### config.mk
export PLATFORM = ihp-sg13g2
export DESIGN_NAME = rbe_tcdm_split
export DESIGN_NICKNAME = d
export VERILOG_FILES = /design/src/rtl/rbe_tcdm_split.sv
export SDC_FILE = /design/constraint.sdc
export NUM_CORES = 1
export LEC_CHECK = 0
export BUFFER_PORTS_ARGS = -buffer_cell sg13g2_buf_2
export CORE_AREA = 18 18 529 532
export DETAILED_ROUTE_END_ITERATION = 16
export DIE_AREA = 0 0 547 550
export GPL_ROUTABILITY_DRIVEN = 0
export GPL_TIMING_DRIVEN = 0
export SYNTH_ARGS = -nofsm -noshare
export SYNTH_HDL_FRONTEND = slang
export SYNTH_SLANG_ARGS = --single-unit
### constraint.sdc
create_clock -name clk_i -period 5.3 [get_ports clk_i]
set_input_delay 1.06 -clock clk_i [delete_from_list [all_inputs] [get_ports clk_i]]
set_output_delay 1.06 -clock clk_i [all_outputs]
set_load 0.03 [all_outputs]
### src/rtl/rbe_tcdm_split.sv
// Splits one wide upstream TCDM request into MP independent 32-bit lane requests
// and reassembles the per-lane read responses into a single wide response.
//
// state | meaning
// IDLE  | no transaction in flight; lane requests follow in_req_i
// ISSUE | some active lanes granted, waiting for the rest
// WAIT  | read fully granted, collecting lane responses
module rbe_tcdm_split #(
    parameter int unsigned BW            = 288,
    parameter int unsigned SKIP_EMPTY_WR = 1,
    localparam int unsigned MP           = BW / 32
) (
    input  logic                   clk_i,
    input  logic                   rst_ni,
    input  logic                   clear_i,
    input  logic                   in_req_i,
    output logic                   in_gnt_o,
    input  logic [31:0]            in_add_i,
    input  logic                   in_wen_i,
    input  logic [BW/8-1:0]        in_be_i,
    input  logic [BW-1:0]          in_data_i,
    output logic                   in_r_valid_o,
    output logic [BW-1:0]          in_r_data_o,
    output logic [MP-1:0]          tcdm_req_o,
    output logic [MP-1:0][31:0]    tcdm_add_o,
    output logic [MP-1:0]          tcdm_wen_o,
    output logic [MP-1:0][3:0]     tcdm_be_o,
    output logic [MP-1:0][31:0]    tcdm_data_o,
    input  logic [MP-1:0]          tcdm_gnt_i,
    input  logic [MP-1:0]          tcdm_r_valid_i,
    input  logic [MP-1:0][31:0]    tcdm_r_data_i,
    output logic [31:0]            stall_cnt_o,
    output logic                   err_o
);

    typedef enum logic [1:0] {IDLE, ISSUE, WAIT} state_t;

    state_t               state_q;
    logic [MP-1:0]        done_q;
    logic [MP-1:0]        exp_q;
    logic [MP-1:0][31:0]  buf_q;

    logic [MP-1:0]        write_mask;
    logic [MP-1:0]        active_mask;
    logic                 req_phase;
    logic [MP-1:0]        granted;
    logic [MP-1:0]        resp;
    logic [MP-1:0]        unexpected;
    logic                 last_resp;

    always_comb begin
        write_mask = '0;
        tcdm_add_o = '0;
        tcdm_be_o = '0;
        tcdm_data_o = '0;
        tcdm_wen_o = '0;
        for (int i = 0; i < int'(MP); i++) begin
            tcdm_add_o[i]  = in_add_i + 32'(4 * i);
            tcdm_be_o[i]   = in_be_i[4*i +: 4];
            tcdm_data_o[i] = in_data_i[32*i +: 32];
            tcdm_wen_o[i]  = in_wen_i;
            write_mask[i]  = |in_be_i[4*i +: 4];
        end

        // Reads always touch every lane; empty write lanes may be dropped.
        if (in_wen_i || SKIP_EMPTY_WR == 0) begin
            active_mask = '1;
        end else begin
            active_mask = write_mask;
        end

        req_phase  = in_req_i && (state_q != WAIT);
        tcdm_req_o = req_phase ? (active_mask & ~done_q) : '0;
        granted    = tcdm_req_o & tcdm_gnt_i;
        in_gnt_o   = req_phase && ((active_mask & ~(done_q | granted)) == '0);

        resp       = (state_q == WAIT) ? (tcdm_r_valid_i & exp_q) : '0;
        unexpected = tcdm_r_valid_i & ~resp;
        last_resp  = (state_q == WAIT) && (exp_q != '0) && ((exp_q & ~resp) == '0);
        in_r_valid_o = last_resp;

        in_r_data_o = '0;
        for (int i = 0; i < int'(MP); i++) begin
            in_r_data_o[32*i +: 32] = resp[i] ? tcdm_r_data_i[i] : buf_q[i];
        end
    end

    always_ff @(posedge clk_i or negedge rst_ni) begin
        if (!rst_ni) begin
            state_q     <= IDLE;
            done_q      <= '0;
            exp_q       <= '0;
            buf_q       <= '0;
            stall_cnt_o <= '0;
            err_o       <= 1'b0;
        end else if (clear_i) begin
            state_q     <= IDLE;
            done_q      <= '0;
            exp_q       <= '0;
            buf_q       <= '0;
            stall_cnt_o <= '0;
            err_o       <= 1'b0;
        end else begin
            case (state_q)
                IDLE, ISSUE: begin
                    if (in_gnt_o) begin
                        done_q <= '0;
                        if (in_wen_i) begin
                            state_q <= WAIT;
                            exp_q   <= active_mask;
                        end else begin
                            state_q <= IDLE;
                        end
                    end else begin
                        done_q <= done_q | granted;
                        if (|granted) begin
                            state_q <= ISSUE;
                        end
                    end
                end
                WAIT: begin
                    for (int i = 0; i < int'(MP); i++) begin
                        if (resp[i]) begin
                            buf_q[i] <= tcdm_r_data_i[i];
                        end
                    end
                    exp_q <= exp_q & ~resp;
                    if (last_resp) begin
                        state_q <= IDLE;
                    end
                end
                default: state_q <= IDLE;
            endcase

            if (|unexpected) begin
                err_o <= 1'b1;
            end

            if (in_req_i && !in_gnt_o && stall_cnt_o != 32'hFFFF_FFFF) begin
                stall_cnt_o <= stall_cnt_o + 32'd1;
            end
        end
    end

endmodule

==> results of run 1 <==
==> layout by cell type, fill, tap and decap left out, types with 11 or more instances in the layout <==
cell type,instances
sg13g2_a21oi_1,55
sg13g2_and2_1,305
sg13g2_and3_1,26
sg13g2_and4_1,11
sg13g2_buf_1,700
sg13g2_buf_16,57
sg13g2_buf_2,1376
sg13g2_buf_4,16
sg13g2_buf_8,14
sg13g2_dfrbpq_1,341
sg13g2_inv_1,30
sg13g2_mux2_1,309
sg13g2_nand2_1,108
sg13g2_nand2b_1,15
sg13g2_nand3_1,40
sg13g2_nand4_1,38
sg13g2_nor2_1,108
sg13g2_nor2b_1,31
sg13g2_nor3_1,43
sg13g2_nor4_1,15
sg13g2_o21ai_1,20
sg13g2_or2_1,19
sg13g2_xnor2_1,127
sg13g2_xor2_1,77
==> Yosys cell counts (all sizes together) <==
cell type and n:
nand2b 15, and2 305, nand2 113, nand3b 4, nor3 47, xor2 77
o21ai 20, xnor2 127, buf 619, nor2 109, or2 19, a221oi 1
dfrbpq 341, a22oi 10, mux2 309, and3 26, nor2b 31, or4 1
inv 32, nand3 40, a21oi 55, nor4 20, and4 11, or3 9
nand4 38
==> routing by layer <==
metal / share of wire (%) / vias to the layer above
Metal1: - / 10700
Metal2: 44 / 11100
Metal3: 51 / 864
Metal4: 2.8 / 155
Metal5: 2.4 / -
==> how the worst min path moves through the flow <==
| stage | start | end | slack, ps | depth (start not counted) |
|---|---|---|---|---|
| floorplan | done_q[4] | done_q[4] | 260 | 2 |
| global placement | done_q[4] | done_q[4] | 280 | 2 |
| detailed placement | done_q[4] | done_q[4] | 280 | 2 |
| CTS | done_q[4] | done_q[4] | 290 | 2 |
| global route | done_q[4] | done_q[4] | 300 | 2 |
| finish | done_q[4] | done_q[4] | 290 | 2 |
==> sequential cells by signal, indices dropped and copies added (netlist names) <==
| register | cells |
|---|---|
| buf_q | 288 |
| err_o | 1 |
| stall_cnt_o | 32 |
| done_q | 9 |
| exp_q | 9 |
| state_q | 2 |
==> cells by family (layout without fill, tap and decap cells) <==
| group | after synthesis | count (layout) | share of synthesized area, % |
|---|---|---|---|
| AOI/OAI and AO/OA | 86 | 86 | 2.09 |
| xor gates and xnor gates | 204 | 204 | 7.71 |
| buffers and inverters | 651 | 2195 | 13.4 |
| DFF | 341 | 341 | 43.5 |
| muxes | 309 | 309 | 14.6 |
| other | 0 | 1 | 0 |
| and+or+nand+nor | 788 | 788 | 18.7 |
==> worst max-delay path: cells and delay by family <==
kind	cells	cell delay, ps
buffers and inverters	7	1170
AND/OR/NAND/NOR	4	740
XOR/XNOR	1	120
==> cell type report <==
| class | count | area, sq um |
|---|---|---|
| diodes | 1 | 5.44 |
| plain buffers | 619 | 4960 |
| clock buffers | 58 | 2610 |
| fillers | 18300 | 206000 |
| inverters | 32 | 181 |
| multi-input cells | 1387 | 16500 |
| flip-flops and latches | 341 | 16700 |
| repair buffers | 1486 | 13100 |
==> power groups by stage <==
stage	Combinational, W	Sequential (W)	Clock, W
2_1_floorplan	0.000463	0.00353	0
3_3_place_gp	0.000915	0.00357	0
3_5_place_dp	0.000956	0.00352	0
4_1_cts	0.000960	0.00349	0.00245
5_1_grt	0.00101	0.00349	0.00255
6_report	0.000963	0.00349	0.00245
==> metrics by stage <==
step	hold WS [ps]	utilization, %	instances	setup WS (ps)	total power (W)
3_3_place_gp	277	19.2	3677	-853	0.00448
4_1_cts	286	20.8	3923	1040	0.00690
3_5_place_dp	279	19.8	3865	1040	0.00448
2_1_floorplan	264	-	2379	1910	0.00399
6_report	290	20.8	3924	1130	0.00691
5_1_grt	299	20.8	3924	901	0.00705
==> Implementation_results.wiki, run 1 <==
{| class="wikitable"
! Metric !! Value
|-
| Max incr delay on CP || 310 ps
|-
| Cell count after synthesis || 2379
|-
| Worst IR drop on VDD || 0.00223 V
|-
| Global router's overall resource usage || 8.29%
|-
| Number of buffers inserted to repair setup after CTS || 0
|-
| Nature of the critical path startpoint || input pin
|-
| Die ar. || 301000 sq um
|-
| Total leakage power || 13200 nW
|-
| Class of the worst hold path || register to register
|-
| Tightest Pin Transition || 758 ps
|-
| Worst-case clock buffer depth || 3
|-
| Total nets after synthesis || 3046
|-
| Count of different cell masters after synthesis || 34
|-
| Internal power || 0.00540 W
|-
| Final Setup Violations || 0
|-
| Cell at the root of the clock tree || sg13g2_buf_16
|-
| Metal4 wire length || 5760 microns
|-
| First-pass GRT wire length || 259000 microns
|-
| Post-CTS Resized || 0
|-
| Maximum number of pins on one net before global-route repair || 10
|-
| R2r worst-path depth || 10
|-
| Starting utilization of the core area || 14.7%
|-
| Tap cell count || 0
|-
| Kind of end point of the critical path || primary output
|-
| DRT Metal2 WL || 90300 microns
|-
| Port buffer count || 1298
|-
| Clock buffer count from CTS || 52
|-
| TNS Setup || 0 ps
|-
| Data required time of the critical path || 4240 ps
|-
| Reg2reg end || buf_q[133]
|-
| Worst-path clk slew || 30 ps
|-
| Number of violations of the max-capacitance limit || 0
|-
| Initial drt markers || 1700
|-
| Total length of routed wires || 206000 microns
|-
| Skew final || 20.5 ps
|-
| H-tree lvl count || 3
|-
| Post-DR vias/cell || 5.80
|-
| Data arrival, critical path || 3110 ps
|-
| Net switching power || 0.00150 W
|-
| Average footprint of a synthesized cell || 16.1 sq um
|-
| Final nets || 4586
|-
| Max-fanout violation count || 0
|-
| Register area share after synthesis || 43.5%
|-
| Fraction of final layout cells sized beyond drive strength 1 || 37.7%
|-
| Source of the critical timing path || in_add_i[2]
|-
| Clock tree from TritonCTS || built
|-
| Fraction of power consumed by sequential logic || 50.6%
|-
| Number of primary I/O pins || 1620
|-
| Final Cycle Share || 78.7%
|-
| Reg-to-reg critical path startpoint || state_q[1]
|-
| Power density over the cells || 128 nW/um^2
|-
| Leftover overflow at the end of global routing || 0
|-
| Number of rows created at floorplan || 135
|-
| Number of nets still failing antenna checks after routing || 0
|-
| Die extent in x || 547 microns
|-
| Post-route design area || 54100 sq um
|-
| Kind of critical path || input pin to primary output
|-
| Cell Chain, Critical Path || buf_2 > buf_1 > inv_1 > nor2_1 > buf_2 > buf_1 > nand3_1 > buf_2 > nor3_1 > nand3_1 > xnor2_1 > buf_2
|-
| TritonCTS Sinks || 341
|-
| Dominant cell type by area after synthesis || sg13g2_dfrbpq_1
|-
| Area share of the leading cell type in the synthesized netlist || 43.5%
|-
| Die extent in y || 550 microns
|-
| Slew Viols, Final || 0
|-
| GRT Max-Usage Layer || Metal2
|-
| Largest cells by area after synthesis || sg13g2_dfrbpq_1 44%, sg13g2_mux2_1 15%, sg13g2_buf_1 9.7%
|-
| Metal4 usage in global routing || 0.241%
|-
| Antenna violations before repair || 47
|-
| Routed vias || 22800
|-
| Syn Std Cell Area || 38400 sq um
|-
| Metal2 routing resource usage after global routing || 16.8%
|-
| Slew headroom || 69.8%
|-
| Combinational cell fraction of total power || 13.9%
|-
| Yosys warnings || 1
|-
| Clock network fraction of total power || 35.5%
|-
| Final worst path period need || 4170 ps
|-
| Slowest stage cell on the critical path || sg13g2_nor3_1
|-
| Synthesized flop and latch total || 341
|-
| Minimum setup slack among reg-to-reg paths || 2820 ps
|-
| Area added between synthesis and finish || 41.0%
|-
| Unrepaired setup endpoints after global routing || false
|-
| Total DRC errors in the routed layout || 0
|-
| Switching part of the total power || 21.7%
|-
| Half-perimeter wire length of the detailed placement result || 186000 microns
|-
| Result of the run || finished clean
|-
| Metal3 capacity usage during global routing || 15.5%
|-
| Final number of hold-violating endpoints || 0
|-
| Detailed-routed wire length on Metal3 || 105000 microns
|-
| Most frequent cell on the critical path || sg13g2_buf_2
|-
| Via count of the first global-routing pass || 23400
|-
| Critical path capture point || tcdm_add_o[63]
|-
| First-pass detailed-route iteration total || 4
|-
| Hold-fix buffers at CTS || 0
|-
| Largest fanout of any net on the critical path || 8
|-
| Wirelength per Cell || 52.6 microns
|-
| Insertion delay of the later-clocked pin in the worst-skew pair || 310 ps
|-
| Cell area reported after detailed placement || 51500 sq um
|-
| Std-Cell Core Area || 261000 sq um
|-
| Highest attainable clock frequency || 240 MHz
|}
No activity file was read; power rests on OpenSTA's default activity.
==> run 2: changes to the inputs <==
--- a/config.mk
+++ b/config.mk
@@ -5,10 +5,11 @@
 export SDC_FILE = /design/constraint.sdc
 export NUM_CORES = 1
 export LEC_CHECK = 0
+export ABC_AREA = 1
 export BUFFER_PORTS_ARGS = -buffer_cell sg13g2_buf_2
-export CORE_AREA = 18 18 529 532
+export CORE_AREA = 18 18 532 535
 export DETAILED_ROUTE_END_ITERATION = 16
-export DIE_AREA = 0 0 547 550
+export DIE_AREA = 0 0 550 553
 export GPL_ROUTABILITY_DRIVEN = 0
 export GPL_TIMING_DRIVEN = 0
 export SYNTH_ARGS = -nofsm -noshare
==> constraint.sdc (replaced) <==
create_clock -name clk_i -period 4.2 [get_ports clk_i]
set_input_delay 0.84 -clock clk_i [delete_from_list [all_inputs] [get_ports clk_i]]
set_output_delay 0.84 -clock clk_i [all_outputs]
set_load 0.03 [all_outputs]
==> Implementation_results.wiki, run 2 <==
{| class="wikitable"
! Metric !! Value
|-
| Number of rows created at floorplan || 136
|-
| Slew Viols, Final || 0
|-
| Register with the highest flop count || buf_q
|-
| Most frequent cells in the layout || 1306 x sg13g2_buf_2, 760 x sg13g2_buf_1, 461 x sg13g2_nor2_1
|-
| Result of the run || finished clean
|-
| Tap cell count || 0
|-
| Minimum setup slack among reg-to-reg paths || 700 ps
|-
| TritonCTS Sinks || 341
|-
| Yosys warnings || 1
|-
| Biggest registers after layout || buf_q x288, stall_cnt_o x32
|-
| Worst IR drop on VDD || 0.00462 V
|-
| Number of nets still failing antenna checks after routing || 0
|-
| Final Cycle Share || 96.9%
|-
| Class of the worst hold path || register to register
|-
| Half-perimeter wire length of the detailed placement result || 191000 microns
|-
| Final number of hold-violating endpoints || 0
|-
| Leftover overflow at the end of global routing || 0
|-
| Std-Cell Core Area || 264000 sq um
|-
| Syn Std Cell Area || 38700 sq um
|-
| Via count of the first global-routing pass || 26200
|-
| Total leakage power || 13400 nW
|-
| Number of cells in the finished layout apart from fillers || 4618
|-
| Register area share after synthesis || 43.2%
|-
| Flip-flop count of the largest register after layout || 288
|-
| Maximum number of pins on one net before global-route repair || 11
|-
| Total nets after synthesis || 3720
|-
| Kind of critical path || input pin to primary output
|-
| Fraction of final layout cells sized beyond drive strength 1 || 31.0%
|-
| Main synth FF type || sg13g2_dfrbpq_1
|-
| R2r worst-path depth || 22
|-
| Dominant combinational cell family by area after synthesis || simple AND/OR/NAND/NOR gates
|-
| Largest cells by area after synthesis || sg13g2_dfrbpq_1 43%, sg13g2_buf_1 11%, sg13g2_nor2_1 8.7%
|-
| Cell at the root of the clock tree || sg13g2_buf_16
|-
| Proportion of synthesized area in mux cells || 0%
|-
| Slew headroom || 59.8%
|-
| Die ar. || 304000 sq um
|-
| Data required time of the critical path || 3360 ps
|-
| Hold-fix buffers at CTS || 0
|-
| Total length of routed wires || 213000 microns
|-
| Final Setup Violations || 0
|-
| Critical path capture point || tcdm_add_o[190]
|-
| Worst Hold Margin || 298 ps
|-
| Top cells by instance count after synthesis || 563 x sg13g2_buf_1, 464 x sg13g2_nor2_1, 432 x sg13g2_inv_1
|-
| Highest attainable clock frequency || 246 MHz
|-
| Synthesized flop and latch total || 341
|-
| Starting utilization of the core area || 14.7%
|-
| Dominant cell type by area after synthesis || sg13g2_dfrbpq_1
|-
| Util after Layout || 20.7%
|-
| Cell count after synthesis || 3053
|-
| Unrepaired setup endpoints after global routing || false
|-
| Reg-to-reg critical path startpoint || stall_cnt_o[0]
|-
| Die extent in y || 553 microns
|-
| Count leader, synth || sg13g2_buf_1
|-
| Nature of the critical path startpoint || input pin
|-
| Initial drt markers || 1939
|-
| Average footprint of a synthesized cell || 12.7 sq um
|-
| Number of primary I/O pins || 1620
|-
| Post-DR vias/cell || 5.62
|-
| H-tree lvl count || 3
|-
| Number of violations of the max-capacitance limit || 0
|-
| First-pass GRT wire length || 273000 microns
|-
| Power density over the cells || 196 nW/um^2
|-
| Complex-gate fraction of the synthesized area || 9.71%
|-
| Final worst path period need || 4070 ps
|-
| Reg2reg end || stall_cnt_o[9]
|-
| Insertion delay of the later-clocked pin in the worst-skew pair || 310 ps
|-
| Source of the critical timing path || in_add_i[3]
|-
| Final nets || 5277
|-
| Setup WS post-layout || 132 ps
|-
| Commonest non-fill, non-tap cell in the layout || sg13g2_buf_2
|-
| Total DRC errors in the routed layout || 0
|-
| Worst-path clk slew || 30 ps
|-
| Kind of end point of the critical path || primary output
|-
| Largest fanout of any net on the critical path || 8
|-
| Global router's overall resource usage || 8.57%
|-
| Synthesized-area fraction occupied by xor and xnor cells || 5.21%
|-
| Antenna violations before repair || 61
|-
| Count of different cell masters after synthesis || 29
|-
| Max-fanout violation count || 0
|-
| TNS Setup || 0 ps
|-
| Area share of the leading cell type in the synthesized netlist || 43.2%
|-
| Routed vias || 25900
|-
| Data arrival, critical path || 3230 ps
|-
| DRT Metal2 WL || 90200 microns
|-
| Tightest Pin Transition || 1010 ps
|-
| Clock buffer count from CTS || 52
|-
| Post-Place Worst Slack || -313 ps
|-
| Area share of and/or/nand/nor cells after synthesis || 24.6%
|-
| Metal4 wire length || 9160 microns
|-
| Detailed-routed wire length on Metal3 || 111000 microns
|-
| Area added between synthesis and finish || 41.2%
|-
| Placed Cells incl. Taps || 4547
|-
| Wirelength per Cell || 46.2 microns
|-
| Clock tree from TritonCTS || built
|-
| First-pass detailed-route iteration total || 5
|-
| Die extent in x || 550 microns
|-
| Skew final || 25.8 ps
|-
| Port buffer count || 1299
|-
| Worst-case clock buffer depth || 3
|}
## run 2: changes by cell type after synthesis, sizes merged, moves of 76 or more
cell,previous run,this run
inv,32,433
nor2,109,464
o21ai,20,352
mux2,309,0
and2,305,15
nand2b,15,291
nand2,113,228
xor2,77,1
## run 2: cells by family after synthesis
family                    count (synthesis)
AOI/OAI and AO/OA                       409
DFF                                     341
and+or+nand+nor                        1159
buffers and inverters                  1005
xor gates and xnor gates                139
## run 2: how the worst min path moves through the flow
stage | from | to | depth (start not counted) | slack, ps
detailed placement | state_q[0] | state_q[0] | 2 | 290
finish | state_q[0] | state_q[0] | 2 | 300
global placement | state_q[0] | state_q[0] | 2 | 280
global route | stall_cnt_o[31] | stall_cnt_o[31] | 2 | 320
CTS | state_q[0] | state_q[0] | 2 | 300
floorplan | state_q[0] | state_q[0] | 2 | 270
## run 2: what timing repair did
action | in CTS | in global routing
gates resized for setup | 6 | 5
pin swaps | 3 | 1
endpoints found under the hold margin | 0 | 0
endpoints found under the setup margin | 24 | 21
setup buffers | 7 | 2
## run 2: stage by stage
step | power, W | area [sq um]
2_1_floorplan | 0.00634 | 38700
3_5_place_dp | 0.00766 | 51900
6_report | 0.0107 | 54600
4_1_cts | 0.0107 | 54600
3_3_place_gp | 0.00762 | 50500
5_1_grt | 0.0111 | 54600
## run 2: worst max-delay path: stages
cell            delay (ps)
sg13g2_buf_2            80
sg13g2_buf_1           120
sg13g2_buf_1           220
sg13g2_nand2_1         260
sg13g2_inv_1           150
sg13g2_nor2_1          100
sg13g2_inv_1           110
sg13g2_buf_1           270
sg13g2_nand2_1         200
sg13g2_nor2_1          170
sg13g2_inv_1            60
sg13g2_nor2_1          140
sg13g2_nand2_1         160
sg13g2_xnor2_1         170
sg13g2_buf_2           160
## run 2: area by class of cell
| cell class | count | area, sq um |
|---|---|---|
| diodes | 4 | 21.8 |
| plain buffers | 572 | 4330 |
| clock buffers | 58 | 2610 |
| fillers | 18900 | 209000 |
| repair buffers | 1503 | 13300 |
| inverters | 433 | 2360 |
| multi-input cells | 1707 | 15300 |
| flip-flops and latches | 341 | 16700 |
## run 2: report_power, final
group          internal, W  switching [W]
registers          0.00476      0.0000491
clock network      0.00199        0.00110
logic             0.000868        0.00195
total              0.00761        0.00310
## run 2: metal layers
layer | track usage [%] | part of all wire [%]
Metal4 | 0.485 | 4.3
Metal3 | 16.5 | 52
Metal5 | 0.0574 | 1.2
Metal2 | 17.2 | 42
==> run 3: changes to the inputs <==
--- a/config.mk
+++ b/config.mk
@@ -7,9 +7,9 @@
 export LEC_CHECK = 0
 export ABC_AREA = 1
 export BUFFER_PORTS_ARGS = -buffer_cell sg13g2_buf_2
-export CORE_AREA = 18 18 532 535
+export CORE_AREA = 18 18 538 541
 export DETAILED_ROUTE_END_ITERATION = 16
-export DIE_AREA = 0 0 550 553
+export DIE_AREA = 0 0 556 559
 export GPL_ROUTABILITY_DRIVEN = 0
 export GPL_TIMING_DRIVEN = 0
 export SYNTH_ARGS = -nofsm -noshare
==> Implementation_results.wiki, run 3 (same netlist as run 2, synthesis figures left out) <==
{| class="wikitable"
! Metric !! Value
|-
| Number of nets still failing antenna checks after routing || 0
|-
| TNS Setup || 0 ps
|-
| Unrepaired setup endpoints after global routing || false
|-
| Worst IR drop on VDD || 0.00559 V
|-
| Kind of critical path || input pin to primary output
|-
| Result of the run || finished clean
|-
| Minimum setup slack among reg-to-reg paths || 620 ps
|-
| Total DRC errors in the routed layout || 0
|-
| Antenna violations before repair || 62
|-
| Starting utilization of the core area || 14.3%
|-
| Hold-fix buffers at CTS || 0
|-
| Largest fanout of any net on the critical path || 8
|-
| Post-DR vias/cell || 5.57
|-
| Critical path capture point || tcdm_add_o[89]
|-
| TritonCTS Sinks || 341
|-
| Number of violations of the max-capacitance limit || 0
|-
| Final Cycle Share || 95.9%
|-
| Number of cells in the finished layout apart from fillers || 4610
|-
| Cell at the root of the clock tree || sg13g2_buf_16
|-
| Kind of end point of the critical path || primary output
|-
| Via count of the first global-routing pass || 25900
|-
| Reg-to-reg critical path startpoint || stall_cnt_o[0]
|-
| Maximum number of pins on one net before global-route repair || 11
|-
| Worst-case clock buffer depth || 3
|-
| Reg2reg end || stall_cnt_o[10]
|-
| Final nets || 5267
|-
| Cell area reported after detailed placement || 51900 sq um
|-
| Count of filler cells inserted in the layout || 19400
|-
| Number of primary I/O pins || 1620
|-
| First-pass GRT wire length || 273000 microns
|-
| Insertion delay of the later-clocked pin in the worst-skew pair || 300 ps
|-
| Data required time of the critical path || 3360 ps
|-
| Nature of the critical path startpoint || input pin
|-
| Routed vias || 25700
|-
| Slew headroom || 76.9%
|-
| Most frequent cells in the layout || 1302 x sg13g2_buf_2, 753 x sg13g2_buf_1, 462 x sg13g2_nor2_1
|-
| Post-route design area || 54600 sq um
|-
| Data arrival, critical path || 3190 ps
|-
| Class of the worst hold path || register to register
|-
| Std-Cell Core Area || 271000 sq um
|-
| Tap cell count || 0
|-
| Biggest registers after layout || buf_q x288, stall_cnt_o x32
|-
| Highest attainable clock frequency || 248 MHz
|-
| Final worst path period need || 4030 ps
|-
| Flip-flop count of the largest register after layout || 288
|-
| Fraction of final layout cells sized beyond drive strength 1 || 31.1%
|-
| Max-fanout violation count || 0
|-
| Tightest Pin Transition || 578 ps
|-
| Power density over the cells || 196 nW/um^2
|-
| Number of rows created at floorplan || 138
|-
| Die ar. || 311000 sq um
|-
| Placed Cells incl. Taps || 4545
|-
| Global router's overall resource usage || 8.35%
|-
| Wirelength per Cell || 46.0 microns
|-
| Leftover overflow at the end of global routing || 0
|-
| Port buffer count || 1299
|-
| Multi-input combinational cell area || 15300 sq um
|-
| R2r worst-path depth || 22
|-
| Commonest non-fill, non-tap cell in the layout || sg13g2_buf_2
|-
| Setup WS post-layout || 174 ps
|-
| Post-Place Worst Slack || -351 ps
|-
| Total leakage power || 13800 nW
|-
| Clock buffer count from CTS || 52
|-
| Die extent in y || 559 microns
|-
| Half-perimeter wire length of the detailed placement result || 190000 microns
|-
| Skew final || 16.6 ps
|-
| Source of the critical timing path || in_add_i[5]
|-
| Worst min-delay path startpoint || state_q[0]
|-
| Final Setup Violations || 0
|-
| H-tree lvl count || 3
|-
| Area added between synthesis and finish || 41.1%
|-
| Worst-path clk slew || 30 ps
|-
| Total area of sequential cells || 16700 sq um
|-
| First-pass detailed-route iteration total || 5
|-
| Register with the highest flop count || buf_q
|-
| Die extent in x || 556 microns
|-
| Initial drt markers || 1956
|-
| Clock tree from TritonCTS || built
|-
| Final number of hold-violating endpoints || 0
|-
| Total length of routed wires || 212000 microns
|-
| Slew Viols, Final || 0
|}
run 3: layout make-up:
cell class,instances,area share (%)
sequential,341,30.6
multi-input combinational,1707,28.1
clock inverter,2,0.0233
inverter,433,4.33
clock buffer,57,4.74
buffer,572,7.94
timing repair buffer,1493,24.2
antenna,5,0.0499
run 3: metrics by stage:
| step | hold slack [ps] | power, W | util, % |
|---|---|---|---|
| 2_1_floorplan | 269 | 0.00634 | - |
| 3_3_place_gp | 283 | 0.00760 | 18.6 |
| 3_5_place_dp | 288 | 0.00765 | 19.1 |
| 4_1_cts | 298 | 0.0107 | 20.1 |
| 5_1_grt | 332 | 0.0111 | 20.1 |
| 6_report | 305 | 0.0107 | 20.1 |
run 3: worst max-delay path, cell delays in order:
cell	delay [ps]
sg13g2_buf_1	100
sg13g2_buf_2	180
sg13g2_nand2_2	150
sg13g2_nor2_1	190
sg13g2_inv_2	150
sg13g2_nor2_2	180
sg13g2_inv_1	150
sg13g2_nor2_1	80
sg13g2_buf_2	160
sg13g2_inv_2	140
sg13g2_nor2_1	80
sg13g2_nand2_1	210
sg13g2_xnor2_1	220
sg13g2_nand2_1	80
sg13g2_o21ai_1	100
sg13g2_buf_2	180
run 3: layer usage:
metal	share of wire [%]	vias to the layer above	global-route usage [%]	wire length (microns)
Metal1	-	12300	-	-
Metal2	43	12100	17.1	91800
Metal3	52	1094	16.0	110000
Metal4	3.8	169	0.264	8140
Metal5	0.86	-	0.0496	1820
run 3: worst min path at each step:
stage	endpoint	cells past startpoint
CTS	state_q[0]	2
finish	state_q[0]	2
detailed placement	state_q[0]	2
global route	state_q[0]	2
global placement	state_q[0]	2
floorplan	state_q[0]	2
run 3: repair_timing:
item                       4_1_cts  5_1_grt
setup endpoints to repair       25       19
resized for setup                6        7
pin swaps                        0        3
setup buffers                    0        1
run 3: where the power goes:
part / switching [W] / internal, W
sequential: 0.0000481 / 0.00476
clock: 0.00112 / 0.00197
combinational: 0.00194 / 0.000866
total: 0.00311 / 0.00760
